$ cat config.mk
export PLATFORM = asap7
export DESIGN_NAME = parking_gate_ctrl
export DESIGN_NICKNAME = d
export VERILOG_FILES = /design/src/rtl/parking_pkg.sv /design/src/rtl/parking_occupancy_counter.sv /design/src/rtl/parking_gate_ctrl.sv
export SDC_FILE = /design/constraint.sdc
export NUM_CORES = 1
export LEC_CHECK = 0
export BUFFER_PORTS_ARGS = -buffer_cell BUFx2_ASAP7_75t_R
export CAP_MARGIN = 20
export CORE_ASPECT_RATIO = 1.25
export CORE_MARGIN = 2.5
export CORE_UTILIZATION = 58
export CORNER = TC
export CTS_BUF_LIST = BUFx16f_ASAP7_75t_R
export DETAILED_ROUTE_END_ITERATION = 16
export PLACE_DENSITY_LB_ADDON = 0.05
export RECOVER_POWER = 25
export SETUP_SLACK_MARGIN = 40.0
export SYNTH_ARGS = -nofsm -noshare
export SYNTH_HDL_FRONTEND = slang
export SYNTH_SLANG_ARGS = --single-unit
export TNS_END_PERCENT = 30
$ cat constraint.sdc
# times in ps, capacitances in fF
create_clock -name clk -period 400 [get_ports clk]
set_clock_uncertainty 20 [all_clocks]
set_input_delay 20 -clock clk [delete_from_list [all_inputs] [get_ports clk]]
set_output_delay 20 -clock clk [all_outputs]
set_load 0.5 [all_outputs]
$ cat src/rtl/parking_pkg.sv
// -----------------------------------------------------------------------------
// parking_pkg
// Shared types and width helpers for the parking entry controller.
//   state_e : one-hot FSM state encoding (5 states, 5 bits)
//   occ_w() : width of the occupancy counter for a given lot capacity
//   try_w() : width of the tries counter for a given MAX_TRIES
// -----------------------------------------------------------------------------
package parking_pkg;

  typedef enum logic [4:0] {
    IDLE     = 5'b00001,
    WAIT_PIN = 5'b00010,
    OPEN     = 5'b00100,
    LOCKED   = 5'b01000,
    BLOCKED  = 5'b10000
  } state_e;

  // Bits needed to hold 0..capacity inclusive.
  function automatic int occ_w(input int capacity);
    return $clog2(capacity + 1);
  endfunction

  // Bits needed to hold 0..max_tries inclusive.
  function automatic int try_w(input int max_tries);
    return $clog2(max_tries + 1);
  endfunction

endpackage

$ cat src/rtl/parking_occupancy_counter.sv
// -----------------------------------------------------------------------------
// parking_occupancy_counter
// Saturating up/down counter of cars in the lot.
//   clk, rst_n : clock, synchronous active-low reset
//   inc_i      : a car entered (saturates at CAPACITY)
//   dec_i      : a car left (saturates at 0)
//   count_o    : registered occupancy
//   full_o     : registered (count == CAPACITY), taken from the updated count
// Simultaneous inc_i and dec_i cancel and leave the count unchanged.
// -----------------------------------------------------------------------------
module parking_occupancy_counter
  import parking_pkg::*;
#(
  parameter int CAPACITY = 16
) (
  input  logic                         clk,
  input  logic                         rst_n,
  input  logic                         inc_i,
  input  logic                         dec_i,
  output logic [occ_w(CAPACITY)-1:0]   count_o,
  output logic                         full_o
);

  localparam int OCC_W = occ_w(CAPACITY);
  localparam logic [OCC_W-1:0] CAP = OCC_W'(CAPACITY);

  logic [OCC_W-1:0] count_q;
  logic [OCC_W-1:0] count_d;
  logic             full_q;

  // Next count with saturation at both ends.
  always_comb begin
    count_d = count_q;
    if (inc_i && !dec_i) begin
      if (count_q != CAP) begin
        count_d = count_q + OCC_W'(1);
      end else begin
        count_d = count_q;
      end
    end else if (dec_i && !inc_i) begin
      if (count_q != {OCC_W{1'b0}}) begin
        count_d = count_q - OCC_W'(1);
      end else begin
        count_d = count_q;
      end
    end else begin
      count_d = count_q;
    end
  end

  // Count and full registers; full tracks the value being loaded.
  always_ff @(posedge clk) begin
    if (!rst_n) begin
      count_q <= {OCC_W{1'b0}};
      full_q  <= 1'b0;
    end else begin
      count_q <= count_d;
      full_q  <= (count_d == CAP);
    end
  end

  assign count_o = count_q;
  assign full_o  = full_q;

endmodule

$ cat src/rtl/parking_gate_ctrl.sv
// -----------------------------------------------------------------------------
// parking_gate_ctrl
// Parking entry controller: PIN-gated entry with limited tries and timeout,
// obstruction detection and lot occupancy tracking.
//   clk, rst_n        : clock, synchronous active-low reset
//   sensor_a          : car present at entry
//   sensor_b          : car past gate
//   pin_valid, pin    : one-cycle strobe qualifying the entered PIN
//   car_exit          : one-cycle pulse, a car left the lot
//   gate_open         : gate actuator command (state OPEN)
//   wrong_pin_alarm   : lockout alarm (state LOCKED)
//   block_alarm       : obstruction/tailgating alarm (state BLOCKED)
//   full, occupancy   : lot status
//   tries_left        : MAX_TRIES minus wrong PINs in the current entry
// All outputs are registered; they reflect the state entered at the last edge.
// -----------------------------------------------------------------------------
module parking_gate_ctrl
  import parking_pkg::*;
#(
  parameter int                   PIN_WIDTH = 8,
  parameter logic [PIN_WIDTH-1:0] PIN_VALUE = 8'h26,
  parameter int                   MAX_TRIES = 3,
  parameter int                   CAPACITY  = 16,
  parameter int                   TIMEOUT   = 255
) (
  input  logic                          clk,
  input  logic                          rst_n,
  input  logic                          sensor_a,
  input  logic                          sensor_b,
  input  logic                          pin_valid,
  input  logic [PIN_WIDTH-1:0]          pin,
  input  logic                          car_exit,
  output logic                          gate_open,
  output logic                          wrong_pin_alarm,
  output logic                          block_alarm,
  output logic                          full,
  output logic [occ_w(CAPACITY)-1:0]    occupancy,
  output logic [try_w(MAX_TRIES)-1:0]   tries_left
);

  localparam int TRY_W = try_w(MAX_TRIES);
  localparam int TMR_W = $clog2(TIMEOUT + 1);
  localparam logic [TRY_W-1:0] MAX_T    = TRY_W'(MAX_TRIES);
  localparam logic [TMR_W-1:0] TMO_LAST = TMR_W'(TIMEOUT - 1);

  state_e           state_q, state_d;
  logic [TRY_W-1:0] tries_q, tries_d;
  logic [TMR_W-1:0] timer_q, timer_d;
  logic [TRY_W-1:0] tries_inc_s;
  logic             gate_open_q, wrong_pin_q, block_q;
  logic [TRY_W-1:0] tries_left_q;
  logic             pin_match_s, obstruct_s, inc_s, full_s;

  assign pin_match_s = pin_valid && (pin == PIN_VALUE);
  assign obstruct_s  = sensor_a && sensor_b;
  assign tries_inc_s = tries_q + TRY_W'(1);

  // Next-state, tries/timer update and occupancy increment request.
  always_comb begin
    state_d = state_q;
    tries_d = tries_q;
    timer_d = timer_q;
    inc_s   = 1'b0;
    case (state_q)
      IDLE: begin
        if (obstruct_s) begin
          state_d = BLOCKED;
        end else if (sensor_a && !sensor_b && !full_s) begin
          state_d = WAIT_PIN;
          tries_d = {TRY_W{1'b0}};
          timer_d = {TMR_W{1'b0}};
        end else begin
          state_d = IDLE;
        end
      end
      WAIT_PIN: begin
        if (obstruct_s) begin
          state_d = BLOCKED;
        end else if (pin_match_s) begin
          state_d = OPEN;
        end else if (pin_valid) begin
          // Wrong PIN: count it and restart the timeout window.
          tries_d = tries_inc_s;
          timer_d = {TMR_W{1'b0}};
          if (tries_inc_s == MAX_T) begin
            state_d = LOCKED;
          end else if (!sensor_a) begin
            state_d = IDLE;
          end else begin
            state_d = WAIT_PIN;
          end
        end else if (!sensor_a) begin
          state_d = IDLE;
        end else if (timer_q == TMO_LAST) begin
          // This is the TIMEOUT-th idle cycle spent in WAIT_PIN.
          state_d = IDLE;
          timer_d = {TMR_W{1'b0}};
        end else begin
          timer_d = timer_q + TMR_W'(1);
        end
      end
      OPEN: begin
        if (obstruct_s) begin
          state_d = BLOCKED;
        end else if (sensor_b && !sensor_a) begin
          state_d = IDLE;
          inc_s   = 1'b1;
        end else begin
          state_d = OPEN;
        end
      end
      LOCKED: begin
        if (pin_match_s) begin
          state_d = IDLE;
          tries_d = {TRY_W{1'b0}};
        end else begin
          state_d = LOCKED;
        end
      end
      BLOCKED: begin
        if (pin_match_s) begin
          state_d = IDLE;
        end else begin
          state_d = BLOCKED;
        end
      end
      default: begin
        // Corrupted one-hot state: recover to a safe, closed gate.
        state_d = IDLE;
        tries_d = {TRY_W{1'b0}};
        timer_d = {TMR_W{1'b0}};
      end
    endcase
  end

  // State, counters and registered Moore outputs decoded from the next state.
  always_ff @(posedge clk) begin
    if (!rst_n) begin
      state_q      <= IDLE;
      tries_q      <= {TRY_W{1'b0}};
      timer_q      <= {TMR_W{1'b0}};
      gate_open_q  <= 1'b0;
      wrong_pin_q  <= 1'b0;
      block_q      <= 1'b0;
      tries_left_q <= MAX_T;
    end else begin
      state_q      <= state_d;
      tries_q      <= tries_d;
      timer_q      <= timer_d;
      gate_open_q  <= (state_d == OPEN);
      wrong_pin_q  <= (state_d == LOCKED);
      block_q      <= (state_d == BLOCKED);
      tries_left_q <= MAX_T - tries_d;
    end
  end

  parking_occupancy_counter #(
    .CAPACITY (CAPACITY)
  ) u_occ (
    .clk     (clk),
    .rst_n   (rst_n),
    .inc_i   (inc_s),
    .dec_i   (car_exit),
    .count_o (occupancy),
    .full_o  (full_s)
  );

  assign gate_open       = gate_open_q;
  assign wrong_pin_alarm = wrong_pin_q;
  assign block_alarm     = block_q;
  assign full            = full_s;
  assign tries_left      = tries_left_q;

endmodule

# == Word level (Yosys, flattened, before mapping) ==
# Index checks and enable logic that the tools add are counted.
# classes
addsub,5
muxes,36
eq_ne,18
n_reduce_logical,16
bitwise_logic,1
# ops
op,count
$mux W5,12
$mux W8,7
$pmux W5 S5,1
$pmux W8 S3,1
$mux W2,8
$eq A5 B5 Y1 const B,3
$eq A5 B3 Y1 const B,2
$eq A5 B4 Y1 const B,2
$add A8 B1 Y8 const B,1
$eq A8 B6 Y1 const B,1
$eq A8 B8 Y1 const B,1
$mux W4,2
$ne A2 B2 Y1 const B,4
$pmux W2 S4,1
$logic_and A1 B1 Y1,7
$reduce_and A6 Y1,1
$add A5 B1 Y5 const B,1
$eq A5 B1 Y1 const B,1
$eq A5 B2 Y1 const B,1
$logic_not A1 Y1,5
$ne A5 B5 Y1 const B,1
$reduce_bool A5 Y1,1
$sub A5 B1 Y5 const B,1
$mux W1,3
other kinds (8),8
# word_totals
input_bits,14
out_inout_bits,11
word_cells,85
reg_bits,26

# == Longest topological paths before layout ==
# depth
word_depth,10
ltp_mapped,9
ltp_nobuf,6

# == Modules after synthesis ==
# A second synthesis with hierarchy kept.
# hier_totals
cells_unflattened,194
area_unflattened_um2,23.678
# modules_own_cells
mod,cells_per_inst,seq_area_each_um2,n_inst,area_per_inst_um2
parking_gate_ctrl,145,4.957,1,17.817
parking_occupancy_counter,49,1.750,1,5.861

# == Least setup slack after synthesis ==
# No wires, ideal clock.
# synth_timing
path_kind,reg-to-reg
from,register state_q[1]
to,"register u_occ.full_q, in the netlist u_occ.full_o"
n_path_buf,0
arrival_time_ps,271.2
setup_slack_ps,88.3
path_stages_with_launch,7
required_ps,359.5
setup_ps,20.5
synth_period_minus_slack_ps,311.7
path_cell_list,DFFHQNx1 > AND4x2 > AND5x2 > AND3x4 > NOR3x1 > OR5x1 > NOR2x1
# synth_between
elab_chain_len,7
elab_cells_between_ends,8
cone_classes,eq/ne: 2; mux: 3; reduce/logical: 3
# synth_rtl
item,line,text
start: declaration,parking_gate_ctrl.sv:46,"state_e state_q, state_d;"
start signal: assignment,parking_gate_ctrl.sv:147,state_q <= state_d;
$eq A5 B3 Y1 *,parking_gate_ctrl.sv:64,case (state_q)
$mux W1 *,parking_gate_ctrl.sv:64,
$logic_not A1 Y1,parking_occupancy_counter.sv:40,end else if (dec_i && !inc_i) begin
$logic_and A1 B1 Y1,parking_occupancy_counter.sv:40,
$mux W5,parking_occupancy_counter.sv:40,
$mux W5 *,parking_occupancy_counter.sv:34,if (inc_i && !dec_i) begin
$eq A5 B5 Y1 *,parking_occupancy_counter.sv:58,full_q <= (count_d == CAP);
end signal: assignment,parking_occupancy_counter.sv:58,
end: declaration,parking_occupancy_counter.sv:29,logic full_q;
# Mark *: on every way between the ends. The rest lies on a longest branch, timed or not.
# A chain may end at the register's enable or synchronous reset.

# == Worst setup path in the final report ==
# layout_timing
from,register state_q[0]
to,"register u_occ.full_q, in the netlist u_occ.full_o"
# The elaborated chain is that of the path after synthesis.

==> metrics.md <==
| Metric | Value |
|---|---|
| Register bit total from synthesis | 23 |
| Slowest-stage cell, CP | DFFHQNx1_ASAP7_75t_R |
| 1st-iter DRT viols | 54 |
| Maximum number of pins on one net before global-route repair | 14 |
| CP peak stage delay | 76 ps |
| Async set-reset flop share out of synthesis | 0% |
| Class of the tightest hold or removal check | in -> reg |
| Reg-to-reg critical path endpoint | u_occ.full_o |
| Status | finished, final reports clean |
| Initial Util | 62.47% |
| Worst Path Required | 404 ps |
| Global-route congestion overflow total | 0 |
| CP startpoint kind | flip-flop |
| Cell area after synthesis | 23.91 um^2 |
| Max FO, Critical Path | 10 |
| DP Cell Count | 268 |
| Number of resized instances in the post-cts repair step | 0 |
| Cell count of the worst reg-to-reg path | 6 |
| Number of detailed-route iterations in the first pass | 4 |
| Worst setup path category | reg -> reg |
| Setup slack, reg-to-reg | 66 ps |
| Via/cell ratio | 6.824 |
| Post-route insts no fill | 273 |
| Wire length of the first global-routing pass | 794 um |
| End of the critical path | u_occ.full_o |
| Crit share post-route | 83.54% |
| Area post-placement | 26.14 um^2 |
| Final hold viol count | 0 |
| DIE WIDTH | 10.74 um |
| Number of placed I/O pins | 25 |
| Fmax | 2993 MHz |
| Setup slack after placement | 65.22 ps |
| Final max-slew violation count | 0 |
| Setup-failing EPs final | 0 |
| Clock tree root buffer cell | BUFx16f_ASAP7_75t_R |
| ANT cells | 0 |
| Post CTS Setup Buffer Count | 0 |
| Total of max-cap violations | 0 |
| DP HPWL | 391 um |
| Series of cell instances along the critical path | AND4x2 > AND5x2 > NOR2x1 > AO22x2 > OR5x1 > NOR2x1 |
| Post-synth net total | 218 |
| Num CTS Buffers | 3 |
| Overall Global Routing Usage | 4.502% |
| Share of final-layout standard cells stronger than drive strength 1 | 35.87% |
| TritonCTS clock tree | done |
| Portion of total power attributed to sequential cells | 40.9% |
| Latest clock arrival within the worst-skew pair | 37 ps |
| Wirelength per Cell | 1.788 um |
| Biggest area consumer among synthesized cells | DFFHQNx1_ASAP7_75t_R |
| Sequential fraction of the synthesis area | 28.05% |
| Final ANT Viol Nets | 0 |
| Clock Power Share | 43.2% |
| Cell Int Power | 0.0001376 W |
| Min Tclk post-route | 334.2 ps |
| Largest cells by area after synthesis | DFFHQNx1_ASAP7_75t_R, NAND2x1_ASAP7_75t_R, INVx1_ASAP7_75t_R, OA21x2_ASAP7_75t_R, AND3x1_ASAP7_75t_R |
| Mapped Cells | 204 |
| DRC errors left | 0 |
| Setup repair after global routing missed its margin | no |
| Setup TNS Final | 0 ps |
| Most common cell type on the critical path | NOR2x1_ASAP7_75t_R |
| Total routed wirelength | 488 um |
| Power share of the combinational group | 15.9% |
| Post-Synthesis Mean Instance Area | 0.1172 um^2 |
| Deepest level of the CTS H-tree | 1 |
| Port-buffer cells | 24 |
| Highest-count cells in the layout ignoring fill and taps | INVx1_ASAP7_75t_R, BUFx2_ASAP7_75t_R, DFFHQNx1_ASAP7_75t_R |
| Via count of the first global-routing pass | 1746 |
| Worst setup path startpoint | state_q[0] |
| Overall via count from detail_route | 1863 |
| # hold bufs at CTS | 1 |
| Worst setup EP type | flip-flop |
| Area growth, synth to finish | 13.78% |
| Placeable core area | 38.27 um^2 |
| Final worst slack | 65.84 ps |
| Routability Congestion | 0.4946 |
| Worst Max-Slew Pin Slew | 85.18 ps |
| Area share of the leading cell type in the synthesized netlist | 28.05% |
| Launching point of the worst reg2reg path | state_q[0] |
| Net switching fraction of the power | 23.56% |
| Site row count | 25 |
| Maximum ir drop on the vdd rail | 4.363 mV |
| Clock Sink Count | 23 |
| Most common library cell in the layout ignoring fill and taps | INVx1_ASAP7_75t_R |
| Normalized max-slew margin | 73.38% |
| Die area | 130.8 um^2 |
| Number of nets at the end of the flow | 238 |
| Number of distinct library cells after synthesis | 38 |
| Cell Pwr Density | 6619 nW/um^2 |
| Die Span Y | 12.18 um |
| Final std cell area, no fill | 27.21 um^2 |
| Reg clk slew, reported paths | 11 ps |
| Dominant register cell in the synthesized netlist | DFFHQNx1_ASAP7_75t_R |
| Syn. warnings | 1 |
| Clock buffer depth | 2 |
| Leakage dissipation | 25.54 nW |
| Worst EP arrival | 338 ps |
| Net switching power of the design | 0.00004242 W |
## sequential cells by signal, summed over array words and instances (netlist names)
register	flops
tries_q	2
timer_q	8
tries_left	2
state_q	5
u_occ.full_o	1
u_occ.count_o	5
## through the flow
stage	utilization, %	hold slack, ps	total power, W
after CTS	71.16	8.993	0.0001803
after floorplan	-	3.069	0.0001006
after detailed placement	68.30	33.66	0.0001035
after global placement	68.30	32.79	0.0001030
after global routing	71.09	12.22	0.0001839
final	71.09	8.766	0.0001801
## layer usage
layer	vias to the layer above	share of wire [%]	GRT usage, %	wire length (um)
M7	-	0	0	0
M6	0	0	0	0
M5	0	1.4	0.8850	7
M4	15	11	2.371	56
M3	100	52	9.687	256
M2	1006	35	8.729	169
M1	742	-	-	-
## worst min path at each step
stage | from | endpoint | slack [ps] | cells past startpoint
4_1_cts | rst_n | tries_left[1] | 9 | 3
5_1_grt | rst_n | tries_left[1] | 12 | 3
3_3_place_gp | rst_n | tries_left[1] | 33 | 2
3_5_place_dp | rst_n | tries_left[1] | 34 | 2
2_1_floorplan | rst_n | tries_q[0] | 3 | 2
6_report | rst_n | tries_left[1] | 9 | 3
## power groups by stage
stage / combinational (W) / sequential, W / clock (W)
2_1_floorplan: 0.0000265 / 0.0000740 / 0
4_1_cts: 0.0000287 / 0.0000735 / 0.0000781
3_5_place_dp: 0.0000284 / 0.0000751 / 0
3_3_place_gp: 0.0000280 / 0.0000749 / 0
6_report: 0.0000287 / 0.0000736 / 0.0000778
5_1_grt: 0.0000299 / 0.0000736 / 0.0000804
## logic make-up after synthesis
group                  after synthesis  synth area share (%)
XOR/XNOR                             3                 2.012
AND/OR/NAND/NOR                     89                 37.32
buffers and inverters               45                 10.61
flip-flops                          23                 28.05
AO/OA/AOI/OAI                       44                 22.01
## cell type report
cell class	instances	area (um^2)
Tap cell	50	1.458
Multi-Input combinational cell	136	14.67
Sequential cell	23	6.707
Clock buffer	3	0.9623
Timing Repair Buffer	25	1.823
Fill cell	219	11.07
Clock inverter	1	0.05832
Inverter	35	1.531
## synthesized netlist by cell type (all sizes together), types with 4 or more instances
master,n
OA21,13
NOR2,10
AO32,4
OR5,5
AND4,9
AND2,12
NAND2,17
AND3,22
DFFHQN,23
AO21,12
BUF,10
INV,35
## worst max-delay path, delay by kind of cell, from the launching register on
kind	cells	cell delay (ps)
and+or+nand+nor	5	191
DFF	1	76
AOI/OAI and AO/OA	1	32
Power figures use the tool's default switching activity.
